## config.mk

```make
export PLATFORM = ihp-sg13g2
export DESIGN_NAME = unreg_seq_flat
export DESIGN_NICKNAME = d
export VERILOG_FILES = /design/src/rtl/unreg_seq_if.sv /design/src/rtl/unreg_seq.sv /design/src/flat_wrapper.sv
export SDC_FILE = /design/constraint.sdc
export NUM_CORES = 1
export LEC_CHECK = 0
export BUFFER_PORTS_ARGS = -buffer_cell sg13g2_buf_2
export CORE_MARGIN = 25
export CORE_UTILIZATION = 40
export CTS_CLUSTER_SIZE = 5
export DETAILED_ROUTE_END_ITERATION = 10
export PLACE_DENSITY = 0.73
export SYNTH_ARGS = -nofsm -noshare
export SYNTH_HDL_FRONTEND = slang
export SYNTH_SLANG_ARGS = --single-unit
```

## constraint.sdc

```tcl
create_clock -name clk -period 0.9 [get_ports clk]
set_input_delay 0.18 -clock clk [delete_from_list [all_inputs] [get_ports clk]]
set_output_delay 0.18 -clock clk [all_outputs]
set_load 0.01 [all_outputs]
```

## src/rtl/unreg_seq_if.sv

```systemverilog
// Command/response handshake bundle for the unreg_seq sequencer.
// The master issues commands and takes responses; the slave is the sequencer.
interface unreg_seq_if #(
  parameter int WIDTH = 16,
  parameter int CNTW  = 4
);
  logic             cmd_valid;
  logic             cmd_ready;
  logic [1:0]       cmd_op;
  logic [CNTW-1:0]  cmd_amt;
  logic [WIDTH-1:0] cmd_data;
  logic             rsp_valid;
  logic             rsp_ready;
  logic [WIDTH-1:0] rsp_data;

  modport master (
    output cmd_valid, cmd_op, cmd_amt, cmd_data, rsp_ready,
    input  cmd_ready, rsp_valid, rsp_data
  );

  modport slave (
    input  cmd_valid, cmd_op, cmd_amt, cmd_data, rsp_ready,
    output cmd_ready, rsp_valid, rsp_data
  );
endinterface

```

## src/rtl/unreg_seq.sv

```systemverilog
// Command-driven sequencer around a universal load/shift/rotate register:
// accepts one command, steps the register one bit per cycle, returns the result.
module unreg_seq #(
  parameter int WIDTH = 16,
  parameter int CNTW  = 4
) (
  input  logic       clk,
  input  logic       rst_n,
  input  logic       clear,
  input  logic       ser_in,
  unreg_seq_if.slave bus,
  output logic [1:0] mode,
  output logic       busy
);

  typedef enum logic [1:0] {
    IDLE = 2'd0,
    RUN  = 2'd1,
    DONE = 2'd2
  } state_t;

  localparam logic [1:0] OP_LOAD = 2'b00;
  localparam logic [1:0] OP_SHL  = 2'b01;
  localparam logic [1:0] OP_SHR  = 2'b10;
  localparam logic [1:0] OP_ROL  = 2'b11;

  state_t           state, state_nx;
  logic [WIDTH-1:0] q;
  logic [CNTW-1:0]  cnt;
  logic [1:0]       op_r;
  logic             accept;
  logic             last_step;

  // clear suppresses acceptance in the same cycle, so it also masks cmd_ready
  assign bus.cmd_ready = (state == IDLE) && !clear;
  assign bus.rsp_valid = (state == DONE);
  assign bus.rsp_data  = q;
  assign busy          = (state != IDLE);
  assign accept        = bus.cmd_valid && bus.cmd_ready;
  assign last_step     = (cnt == CNTW'(1));

  // NOTE: every always_comb output gets a default first, so no path infers a latch.
  always_comb begin
    state_nx = state;
    mode     = 2'b00;
    case (state)
      IDLE: begin
        if (accept) begin
          if (bus.cmd_op == OP_LOAD) begin
            state_nx = DONE;
            mode     = 2'b11;
          end else if (bus.cmd_amt == '0) begin
            state_nx = DONE;
          end else begin
            state_nx = RUN;
          end
        end
      end
      RUN: begin
        mode = op_r;
        if (last_step) state_nx = DONE;
      end
      DONE: begin
        if (bus.rsp_ready) state_nx = IDLE;
      end
      default: state_nx = IDLE;
    endcase
    if (clear) state_nx = IDLE;
  end

  // NOTE: sequential state uses non-blocking assignments so all registers update together.
  always_ff @(posedge clk or negedge rst_n) begin
    if (!rst_n) state <= IDLE;
    else        state <= state_nx;
  end

  always_ff @(posedge clk or negedge rst_n) begin
    if (!rst_n) begin
      q    <= '0;
      cnt  <= '0;
      op_r <= OP_LOAD;
    end else if (clear) begin
      q   <= '0;
      cnt <= '0;
    end else begin
      case (state)
        IDLE: begin
          if (accept) begin
            if (bus.cmd_op == OP_LOAD) begin
              q <= bus.cmd_data;
            end else if (bus.cmd_amt != '0) begin
              cnt  <= bus.cmd_amt;
              op_r <= bus.cmd_op;
            end
          end
        end
        RUN: begin
          cnt <= cnt - CNTW'(1);
          case (op_r)
            OP_SHL:  q <= {q[WIDTH-2:0], ser_in};
            OP_SHR:  q <= {ser_in, q[WIDTH-1:1]};
            OP_ROL:  q <= {q[WIDTH-2:0], q[WIDTH-1]};
            default: q <= q;
          endcase
        end
        default: ;
      endcase
    end
  end

endmodule

```

## src/flat_wrapper.sv

```systemverilog
// flat-port wrapper written by rule: the top's interface ports become plain ports
module unreg_seq_flat 
#(
  parameter int WIDTH = 16,
  parameter int CNTW  = 4
)
  (clk, rst_n, clear, ser_in, mode, busy, bus_cmd_valid, bus_cmd_op, bus_cmd_amt, bus_cmd_data, bus_rsp_ready, bus_cmd_ready, bus_rsp_valid, bus_rsp_data);
  unreg_seq_if #(.WIDTH(WIDTH), .CNTW(CNTW)) bus_i ();
  input  logic clk;
  input  logic rst_n;
  input  logic clear;
  input  logic ser_in;
  output logic [1:0] mode;
  output logic busy;
  input wire logic [$bits(bus_i.cmd_valid)-1:0] bus_cmd_valid;
  input wire logic [$bits(bus_i.cmd_op)-1:0] bus_cmd_op;
  input wire logic [$bits(bus_i.cmd_amt)-1:0] bus_cmd_amt;
  input wire logic [$bits(bus_i.cmd_data)-1:0] bus_cmd_data;
  input wire logic [$bits(bus_i.rsp_ready)-1:0] bus_rsp_ready;
  output wire logic [$bits(bus_i.cmd_ready)-1:0] bus_cmd_ready;
  output wire logic [$bits(bus_i.rsp_valid)-1:0] bus_rsp_valid;
  output wire logic [$bits(bus_i.rsp_data)-1:0] bus_rsp_data;
  assign bus_i.cmd_valid = bus_cmd_valid;
  assign bus_i.cmd_op = bus_cmd_op;
  assign bus_i.cmd_amt = bus_cmd_amt;
  assign bus_i.cmd_data = bus_cmd_data;
  assign bus_i.rsp_ready = bus_rsp_ready;
  assign bus_cmd_ready = bus_i.cmd_ready;
  assign bus_rsp_valid = bus_i.rsp_valid;
  assign bus_rsp_data = bus_i.rsp_data;
  unreg_seq #(.WIDTH(WIDTH), .CNTW(CNTW)) u_core (.clk(clk), .rst_n(rst_n), .clear(clear), .ser_in(ser_in), .bus(bus_i), .mode(mode), .busy(busy));
endmodule
```

**Yosys cells after proc, flatten, opt, wreduce, memory -nomap -nowiden**

Cells that the tools add are included.
Widths: inputs -> output; s select.

- Bitwise logic cells: 2
- Reductions and logical operators: 13
- Eq/ne operators: 13
- Shift-type cells: 0
- Magnitude comparators: 0
- Div/mod/pow operators: 0
- $add $sub $neg: 1
- Multiply operators: 0
- Multiplexer cells: 20

Operator list:

| cell | count |
|---|---|
| $mux 16 | 3 |
| $pmux 16 s3 | 1 |
| $pmux 16 s2 | 1 |
| $mux 2 | 8 |
| $mux 4 | 4 |
| $ne 3x3->1 const B | 4 |
| $pmux 4 s2 | 1 |
| $reduce_and 4->1 | 2 |
| $eq 2x2->1 const B | 3 |
| $ne 3x2->1 const B | 2 |
| $pmux 2 s3 | 1 |
| $ne 5x2->1 const B | 1 |
| $reduce_and 5->1 | 1 |
| $eq 2x1->1 const B | 2 |
| $eq 4x1->1 const B | 1 |
| $logic_not 2->1 | 2 |
| $logic_not 4->1 | 1 |
| $pmux 2 s2 | 1 |
| $reduce_bool 4->1 | 1 |
| $sub 4x1->4 const B | 1 |
| $reduce_and 3->1 | 1 |
| $reduce_bool 3->1 | 1 |
| $logic_and 1x1->1 | 2 |
| $not 1->1 | 2 |
| 2 further kinds | 2 |

- Register bits: 24
- Logic and storage cells: 53
- Latch bits: 0
- Memories kept: 0
- Memory bits (read-only): 0
- Bits in writable memories: 0

**Depth between registers and ports, before layout**

Gate-level depths: netlist (run 1).

- Word-level depth: 6
- Depth in mapped cells: 6
- Gate-level depth less buffers: 4

**Least setup slack after synthesis (run 1)**

No wires, ideal clock.

- Kind: register to register
- From: register u_core.state[0]
- To: register u_core.q[15], in the netlist u_core.bus.rsp_data[15]
- Setup slack: -34 ps
- Path buffers: 3
- Clock period less this slack: 934 ps
- Setup time: 122 ps
- Arrival time: 812 ps
- Cell stages (with the launch flop): 7
- Cell sequence: dfrbpq_1 -> buf_8 -> a21o_1 -> o21ai_1 -> buf_4 -> buf_16 -> mux2_1

- Longest elaborated chain between the ends: 5
- Elaborated cells between the ends (all ways): 11
- Those cells by class: 4 x eq/ne; 2 x mux; 5 x reduce/logical

RTL lines:

| what | line | text |
|---|---|---|
| start, declared | unreg_seq.sv:27 | `state_t state, state_nx;` |
| start signal, assigned | unreg_seq.sv:74 | `else state <= state_nx;` |
| $logic_not 2->1 | unreg_seq.sv:35, unreg_seq.sv:86 |  |
| $logic_and 1x1->1 | unreg_seq.sv:35 | `assign bus.cmd_ready = (state == IDLE) && !clear;` |
| $logic_and 1x1->1 | unreg_seq.sv:39 | `assign accept = bus.cmd_valid && bus.cmd_ready;` |
| $ne 3x2->1 (no source line) | n/a |  |
| $reduce_and 4->1 (no source line) | n/a |  |
| end signal, assigned | unreg_seq.sv:90 | `q <= bus.cmd_data;` |
| end signal, assigned | unreg_seq.sv:100 | `OP_SHL: q <= {q[WIDTH-2:0], ser_in};` |
| end signal, assigned | unreg_seq.sv:101 | `OP_SHR: q <= {ser_in, q[WIDTH-1:1]};` |
| end, declared | unreg_seq.sv:28 | `logic [WIDTH-1:0] q;` |

Several ways; a longest one is shown, not always the timed one.
A chain may end at the register's enable or synchronous reset.

**Final worst setup path (run 1)**

- From: register u_core.state[0]
- To: output port bus_cmd_ready

- Longest elaborated chain between the ends: 2

RTL lines:

| what | line | text |
|---|---|---|
| $logic_not 2->1 | unreg_seq.sv:35 |  |
| $logic_and 1x1->1 | unreg_seq.sv:35 |  |
| end, declared | flat_wrapper.sv:20 | `output wire logic [$bits(bus_i.cmd_ready)-1:0] bus_cmd_ready;` |

No other way between the ends.

==> flow_metrics.tcl, run 1 <==
set metrics [dict create \
    routed_wl_um 7051 \
    period_minus_slack_ns 0.9893 \
    arrival_ns 0.81 \
    setup-tns-final_ns -1.412 \
    whs_endpoint "u_core.state[1]" \
    regToRegSetupSlack_ns -0.07 \
    yosysTopAreaCell "dfrbpq_1" \
    cp_common_cell "buf_2" \
    cpMaxStageDelayCell "dfrbpq_2" \
    cts.path.max_buffers 2 \
    wl_per_cell_um 24.83 \
    status "finished, violations left" \
    routabilityCongestion 0.5141 \
    grt_overflow_total 0 \
    syn_area_sq_um 2988 \
    metal3_usage 0.07295 \
    portBuffers 48 \
    end_kind "output pin" \
    timing.hold.ws_ns 0.2094 \
    drt_iter0_drc 125 \
    rsz0062_at_grt "yes" \
    top_usage_layer "Metal2" \
    cp_cell_sequence "or2_1, buf_2, nor2_2, buf_2" \
    hold_start "bus_cmd_valid" \
    holdPathStages 3 \
    antennaDiodeCount 0 \
    drv_fanout 0 \
    antenna_left 0 \
    dp_hpwl_um 5477 \
    setup_violations 26 \
    rows 22 \
    ys_top_cells_by_area "dfrbpq_1, mux2_1, o21ai_1" \
    via_per_inst 5.588 \
    vias 1587 \
    grtUsageTotal 0.04972 \
    syn_nets 214 \
    peakVddDrop_v 0.005284 \
    postSynthAreaPerCell_sq_um 16.07 \
    powerDensity_nw_per_um2 863.5 \
    cts.sinks 24 \
    slowest_delay_ns 0.24 \
    firstDrtPassIters 4 \
    fin_worst_skew_ns 0.006152 \
    hold_buffers 0 \
    htree_levels 2 \
    slew_headroom 0.9156 \
    post-route-cell-area_sq_um 3923 \
    cts_buffers 5 \
    hp-class "primary input to register" \
    worst_slew_pin_slew_ns 0.2115 \
    cts_root_buf "buf_4" \
    use_metal4 0 \
    stdcell_count 284 \
    die_height_um 136.4 \
    area_growth_pct 31.27 \
    syn_inst 186 \
    grt_pass1_wl_um 10180 \
    finalPower_mw 3.387 \
    clock_latency_ns 0.20 \
    seq_area_frac_synth 0.3935 \
    nets 311 \
    die_area_sq_um 18610 \
    start_kind "register" \
    final_max_slew_viol_count 0 \
    hold_viol_final 0 \
    yosys_warnings 1 \
    tap_cells 0 \
    start_util 0.4182 \
    p_leak_nw 226.1 \
    post-route-util 0.5490 \
    post-route-drc-count 0 \
    critPathKind "register to output pin" \
    place_area_sq_um 3629 \
    place_inst 262 \
    r2r-start "u_core.state[0]" \
    critPathMaxFanout 7 \
    drive_gt1_frac 0.3239 \
    synth_flop_cell "dfrbpq_1" \
    timing.rr.end "u_core.op_r[1]" \
    violations "negative setup slack" \
    finalWorstSetupSlack_ns -0.08927 \
    grt_pass1_vias 1576 \
    worstPathRequired_ns 0.72 \
    grt.metal2_usage 0.1329 \
    grt_max_degree 9 \
    drv_cap 0 \
    period_share 1.099 \
    fmax_ghz 1.011 \
    synth-seq-cells 24 \
    die_w_um 136.4 \
    yosysUniqueCellTypes 25 \
    reg2reg_depth 4 \
    clkTransAtPathRegs_ns 0.05 \
    post-place-ws_ns -0.09938 \
    ioPinCount 49 \
    synthDominantCellAreaShare 0.3935 \
    antenna_found_initial 0 \
    core_sq_um 7145 \
    cts_tree "done" \
]
[worst max path at each step]
stage,cells past startpoint,from,endpoint
2_1_floorplan,6,u_core.state[0],u_core.bus.rsp_data[15]
4_1_cts,4,u_core.state[0],mode[0]
3_3_place_gp,7,bus_cmd_op[0],u_core.bus.rsp_data[14]
3_5_place_dp,6,clear,u_core.bus.rsp_data[11]
5_1_grt,6,u_core.state[0],u_core.bus.rsp_data[9]
6_report,4,u_core.state[0],bus_cmd_ready
[flip-flops by register name, summed over array words and instances (netlist names)]
| signal | flops |
|---|---|
| u_core.bus.rsp_data | 16 |
| u_core.cnt | 4 |
| u_core.op_r | 2 |
| u_core.state | 2 |
[power breakdown]
part / switching (mW) / internal (mW)
registers: 0.107 / 1.70
logic: 0.483 / 0.622
clock network: 0.238 / 0.242
total: 0.827 / 2.56
[cell families after synthesis]
| family | after synthesis | share of synthesized area |
|---|---|---|
| mux | 34 | 0.2064 |
| buf+inv | 38 | 0.1142 |
| compound gates | 40 | 0.1281 |
| simple gates | 50 | 0.1579 |
| flops | 24 | 0.3935 |
[repair_timing]
item | 4_1_cts | 5_1_grt
pin swaps | 14 | 5
setup buffers | 7 | 8
setup endpoints to repair | 22 | 28
resized for setup | 12 | 7
[cell usage after synthesis, types with 3 or more instances]
library cell	count
mux2_1	34
nand2_1	6
a22oi_1	3
dfrbpq_1	24
or2_1	4
buf_4	5
buf_1	3
inv_1	25
nand2b_1	4
nor2_1	6
a21o_1	4
a21oi_1	7
nand3_1	18
o21ai_1	26
[cell type report]
cell class	instances	area, sq um
inverter	25	141.5
clock buffer	8	94.35
sequential	24	1183
timing repair buffer	103	979.8
multi-input combinational	124	1524
fill	414	3222
[per-layer routing]
layer   up-vias  wire [um]
Metal1      849          -
Metal3       56       2912
Metal5        -          0
Metal4        0        317
Metal2      682       3821
[cell usage in the layout, fill, tap and decap left out, drive strengths merged, types with 6 or more instances in the layout]
cell type | synthesis | final
nand3 | 18 | 18
nand2 | 6 | 6
buf | 13 | 111
inv | 25 | 25
nor2 | 7 | 7
o21ai | 26 | 26
dfrbpq | 24 | 24
a21oi | 7 | 7
mux2 | 34 | 34
[worst max-delay path: cells and delay by family, from the launching register on]
kind / cells / cell delay (ns)
flops: 1 / 0.24
simple gates: 2 / 0.19
buf+inv: 2 / 0.18
Note: power is estimated with default switching activity, not from simulation.
==> run 2, diff against run 1 <==
--- a/config.mk
+++ b/config.mk
@@ -10,7 +10,7 @@
 export CORE_UTILIZATION = 40
 export CTS_CLUSTER_SIZE = 5
 export DETAILED_ROUTE_END_ITERATION = 10
-export PLACE_DENSITY = 0.73
+export PLACE_DENSITY = 0.7
 export SYNTH_ARGS = -nofsm -noshare
 export SYNTH_HDL_FRONTEND = slang
 export SYNTH_SLANG_ARGS = --single-unit
==> constraint.sdc (replaced) <==
create_clock -name clk -period 1 [get_ports clk]
set_input_delay 0.2 -clock clk [delete_from_list [all_inputs] [get_ports clk]]
set_output_delay 0.2 -clock clk [all_outputs]
set_load 0.01 [all_outputs]
==> run 2 against run 1 <==
The run still ends with negative setup slack unresolved. Clock skew is 0.0019 ns lower. Setup slack improved by 0.063 ns. Via count down 4.3%. Final cell count down 4.6%. Sequential power down 10%. First-iteration DRC count is 37% lower. Non-clock buffer count shrank 10. Critical path type unchanged. Highest routed layer unchanged.
==> flow_metrics.tcl, run 2 (same netlist as run 1, synthesis figures left out) <==
set metrics [dict create \
    status "finished, violations left" \
    violations "negative setup slack" \
    cpMaxStageDelayCell "dfrbpq_2" \
    clkTransAtPathRegs_ns 0.04 \
    setup_violations 7 \
    peakVddDrop_v 0.004854 \
    final_max_slew_viol_count 0 \
    nets 301 \
    critPathKind "register to output pin" \
    cp-endpoint "bus_cmd_ready" \
    drv_cap 0 \
    drv_fanout 0 \
    layout_commonest_cell "buf_2" \
    r2r-start "u_core.state[0]" \
    post-route-util 0.5277 \
    worst_slew_pin_slew_ns 0.2541 \
    multi_input_area_sq_um 1501 \
    metal3_length_um 2890 \
    worstPathRequired_ns 0.80 \
    critPathMaxFanout 5 \
    cts.path.max_buffers 2 \
    powerDensity_nw_per_um2 789.5 \
    rsz0062_at_grt "yes" \
    die_area_sq_um 18610 \
    portBuffers 48 \
    slowest_delay_ns 0.22 \
    routed_wl_um 6619 \
    arrival_ns 0.83 \
    cts_root_buf "buf_4" \
    setup-tns-final_ns -0.07793 \
    cts_buffers 5 \
    finalWorstSetupSlack_ns -0.02606 \
    antenna_left 0 \
    fmax_ghz 0.9746 \
    ioPinCount 49 \
    grtUsageTotal 0.04922 \
    period_share 1.026 \
    start_kind "register" \
    grt_max_degree 9 \
    end_kind "output pin" \
    wl_per_cell_um 24.42 \
    drt_iter0_drc 79 \
    hp-class "primary input to register" \
    cp_common_cell "buf_2" \
    slew_headroom 0.8986 \
    metal2_length_um 3509 \
    period_minus_slack_ns 1.026 \
    tap_cells 0 \
    cts_tree "done" \
    cp-startpoint "u_core.state[0]" \
    cp.depth 5 \
    reg2reg_depth 6 \
    grt_pass1_vias 1614 \
    routabilityCongestion 0.5014 \
    die_height_um 136.4 \
    fillers 426 \
    area_growth_pct 26.17 \
    regToRegSetupSlack_ns -0.01 \
    start_util 0.4182 \
    post-route-drc-count 0 \
    core_sq_um 7145 \
    drive_gt1_frac 0.3100 \
    antennaDiodeCount 0 \
    timing.rr.end "u_core.bus.rsp_data[9]" \
    via_per_inst 5.605 \
    largest_reg_flops 16 \
    worstPathBufferInverterCount 3 \
    hold_viol_final 0 \
    firstDrtPassIters 4 \
    dp_hpwl_um 5190 \
    final_cell_mix "buf_2, mux2_1, o21ai_1, buf_1, inv_1" \
    cts.sinks 24 \
    vias 1519 \
    htree_levels 2 \
    grt_pass1_wl_um 10090 \
    final-seq-area_sq_um 1179 \
    die_w_um 136.4 \
    fin_worst_skew_ns 0.004271 \
    cp_top_family "buffers and inverters" \
    route.metal4.wl_um 218 \
    grt_overflow_total 0 \
    p_leak_nw 230.3 \
    cp_cell_sequence "buf_1, or2_1, buf_2, nor2_2, buf_2" \
    rows 22 \
    clock_latency_ns 0.19 \
    antenna_found_initial 0 \
]
## run 2: cell types whose count changed in the layout (fill, tap and decap cells not counted)
cell and change:
buf_2 -3, dfrbpq_1 +2, buf_8 -2, buf_1 -9
nor4_1 +2, dfrbpq_2 -2, nand2b_2 -1, nor2_1 -1
nor4_2 -2, buf_4 +1, nand2b_1 +1, nor2_2 +1
## run 2: worst min-delay path by stage
stage | slack (ns) | depth (start not counted) | from | endpoint
2_1_floorplan | 0.25 | 1 | clear | u_core.cnt[0]
3_5_place_dp | 0.32 | 1 | u_core.bus.rsp_data[4] | u_core.bus.rsp_data[4]
3_3_place_gp | 0.32 | 1 | u_core.bus.rsp_data[2] | u_core.bus.rsp_data[2]
4_1_cts | 0.19 | 3 | bus_cmd_valid | u_core.state[1]
6_report | 0.20 | 3 | bus_cmd_valid | u_core.state[1]
5_1_grt | 0.20 | 3 | bus_cmd_valid | u_core.state[1]
## run 2: final cells by class
type | count | share of cell area
Timing Repair Buffer | 93 | 0.2324
Inverter | 25 | 0.03754
Sequential cell | 24 | 0.3128
Clock buffer | 5 | 0.01925
Multi-Input combinational cell | 124 | 0.3980
## run 2: power by group
part	switching, mW	internal [mW]	total [mW]
clock	0.193	0.184	0.377
sequential	0.102	1.52	1.62
combinational	0.420	0.556	0.976
## run 2: layer usage
metal,track usage,part of all wire
Metal2,0.1229,0.53
Metal3,0.07880,0.44
Metal4,0.0002523,0.033
Metal5,0,0
## run 2: through the flow
stage / setup WS, ns / hold slack, ns / instances / power, mW / area (sq um)
final: -0.02606 / 0.2009 / 271 / 2.977 / 3770
after global routing: -0.1110 / 0.1957 / 271 / 3.145 / 3770
after global placement: -0.07244 / 0.3191 / 254 / 2.525 / 3524
after CTS: -0.009836 / 0.1885 / 264 / 2.951 / 3676
after floorplan: 0.06562 / 0.2527 / 186 / 2.253 / 2988
after detailed placement: -0.09752 / 0.3214 / 254 / 2.538 / 3524
## run 2: repair_timing
action                                  CTS  global route
hold endpoints to repair                  0             0
gates resized for setup                  10            12
pin swaps                                 5             9
endpoints found under the setup margin   25            26
setup buffers                             6             7
hold buffers                              0             0
cloned                                    0             0
## run 2: worst register-to-register path, delay by kind of cell, from the launching register on
| kind | cells | stage delay (ns) |
|---|---|---|
| AOI/OAI and AO/OA | 1 | 0.11 |
| buffers and inverters | 2 | 0.24 |
| muxes | 1 | 0.12 |
| and+or+nand+nor | 2 | 0.20 |
| DFF | 1 | 0.22 |
==> run 3, diff against run 2 <==
--- a/config.mk
+++ b/config.mk
@@ -10,7 +10,7 @@
 export CORE_UTILIZATION = 40
 export CTS_CLUSTER_SIZE = 5
 export DETAILED_ROUTE_END_ITERATION = 10
-export PLACE_DENSITY = 0.7
+export PLACE_DENSITY_LB_ADDON = 0.3
 export SYNTH_ARGS = -nofsm -noshare
 export SYNTH_HDL_FRONTEND = slang
 export SYNTH_SLANG_ARGS = --single-unit
==> run 3 against run 2 <==
The flow still finishes with violations (negative setup slack). Combinational power rose by 0.5%. Setup slack improved by 0.017 ns. Final cell count fell by 1.1%. Clock skew grew 0.0013 ns. Count of clock-buffer cells in the layout stayed put. Core utilization increased by 0.13 points. Die area unchanged.
==> flow_metrics.tcl, run 3 (same netlist as run 1, synthesis figures left out) <==
set metrics [dict create \
    setup_violations 1 \
    p_switching_uw 704.0 \
    drt_iter0_drc 50 \
    grtUsageTotal 0.04729 \
    routed_wl_um 6390 \
    netSwitchingFraction 0.2370 \
    wl_per_cell_um 23.84 \
    reg2reg_depth 6 \
    post-route-drc-count 0 \
    layout_commonest_cell "buf_2" \
    final_max_slew_viol_count 0 \
    status "finished, violations left" \
    worstPathRequired_ns 1.07 \
    cts.sinks 24 \
    fmax_ghz 0.9909 \
    vias 1435 \
    nets 298 \
    hold_viol_final 0 \
    cts_root_buf "buf_4" \
    end_kind "register" \
    drv_fanout 0 \
    firstDrtPassIters 4 \
    worst_slew_pin_slew_ns 0.2245 \
    drive_gt1_frac 0.3060 \
    fin_worst_skew_ns 0.005531 \
    finalPower_mw 2.970 \
    period_minus_slack_ns 1.009 \
    start_kind "register" \
    antenna_found_initial 0 \
    hp-class "primary input to register" \
    cp_top_family "flip-flops" \
    portBuffers 48 \
    hold_start "bus_cmd_valid" \
    slew_headroom 0.9105 \
    grt_pass1_wl_um 9684 \
    slowest_delay_ns 0.23 \
    period_share 1.009 \
    critPathMaxFanout 7 \
    via_per_inst 5.354 \
    largest_reg_flops 16 \
    cts.path.max_buffers 2 \
    powerDensity_nw_per_um2 785.9 \
    intPower_mw 2.266 \
    cp_cell_sequence "buf_1, nand2b_2, nand2b_2, buf_4, o21ai_1, mux2_1" \
    htree_levels 2 \
    p_leak_nw 230.0 \
    rsz0062_at_grt "yes" \
    violations "negative setup slack" \
    arrival_ns 1.08 \
    rows 22 \
    grt_overflow_total 0 \
    worstPathBufferInverterCount 2 \
    routabilityCongestion 0.4977 \
    die_w_um 136.4 \
    clock_latency_ns 0.19 \
    peakVddDrop_v 0.008292 \
    combinationalPowerShare 0.330 \
    grt_max_degree 9 \
    antenna_left 0 \
    drv_cap 0 \
    cp-startpoint "u_core.state[0]" \
    area_growth_pct 26.47 \
    die_height_um 136.4 \
    r2r-start "u_core.state[0]" \
    grt_pass1_vias 1573 \
    clkTransAtPathRegs_ns 0.05 \
    start_util 0.4182 \
    core_sq_um 7145 \
    p_seq_frac 0.543 \
    antennaDiodeCount 0 \
    cts_tree "done" \
    final_cell_mix "buf_2, mux2_1, o21ai_1, buf_1, inv_1" \
    cts_buffers 5 \
    timing.hold.ws_ns 0.1986 \
    timing.rr.end "u_core.bus.rsp_data[2]" \
    power_frac_clock 0.127 \
    dp_hpwl_um 5301 \
    die_area_sq_um 18610 \
    ioPinCount 49 \
    cp-endpoint "u_core.bus.rsp_data[2]" \
    finalWorstSetupSlack_ns -0.009220 \
    cpMaxStageDelayCell "dfrbpq_2" \
    tap_cells 0 \
    critPathKind "register to register" \
    regToRegSetupSlack_ns -0.009 \
    cp.depth 6 \
    cp_common_cell "nand2b_2" \
]
## run 3: cell count changes in the layout (fill, tap and decap cells not counted), sizes merged
cell | previous run | this run
buf | 98 | 95
## run 3: worst register-to-register path: stages, from the launching register on
cell      delay [ns]
dfrbpq_2        0.23
buf_1           0.09
nand2b_2        0.06
nand2b_2        0.14
buf_4           0.12
o21ai_1         0.12
mux2_1          0.12
## run 3: per-layer routing
layer	track usage	wire length (um)
Metal3	0.07880	2872
Metal4	0	41
Metal5	0	0
Metal2	0.1143	3475
## run 3: power groups by stage
stage | clock network, mW | logic, mW | registers [mW]
after floorplan | 0 | 0.626 | 1.63
after global routing | 0.421 | 1.07 | 1.64
final | 0.377 | 0.981 | 1.61
after detailed placement | 0 | 0.940 | 1.63
after CTS | 0.386 | 0.956 | 1.62
after global placement | 0 | 0.932 | 1.62
## run 3: timing repair
action                                  in CTS  in global routing
endpoints found under the setup margin      19                 24
gates resized for setup                      7                 13
setup buffers                                6                  3
hold buffers                                 0                  0
pin swaps                                    3                  9
## run 3: worst min path at each step
stage	to	cells past startpoint
floorplan	u_core.cnt[0]	1
global placement	u_core.bus.rsp_data[2]	1
detailed placement	u_core.bus.rsp_data[4]	1
CTS	u_core.state[1]	3
global route	u_core.op_r[1]	2
finish	u_core.state[1]	3
## run 3: cell type report
type                            instances  area, sq um
Clock buffer                            5        72.58
Fill cell                             432         3366
Inverter                               25        141.5
Timing Repair Buffer                   90        881.8
Sequential cell                        24         1181
Multi-Input combinational cell        124         1502
## run 3: metrics by stage
stage,utilization,TNS (ns),instances,setup WS [ns],cell area (sq um)
detailed placement,0.4980,-0.2841,255,-0.05079,3558
finish,0.5289,-0.009220,268,-0.009220,3779
floorplan,-,0,186,0.06562,2988
global route,0.5289,-0.8699,268,-0.06457,3779
CTS,0.5152,-0.001043,265,-0.001043,3681
global placement,0.4980,-0.2463,255,-0.04465,3558
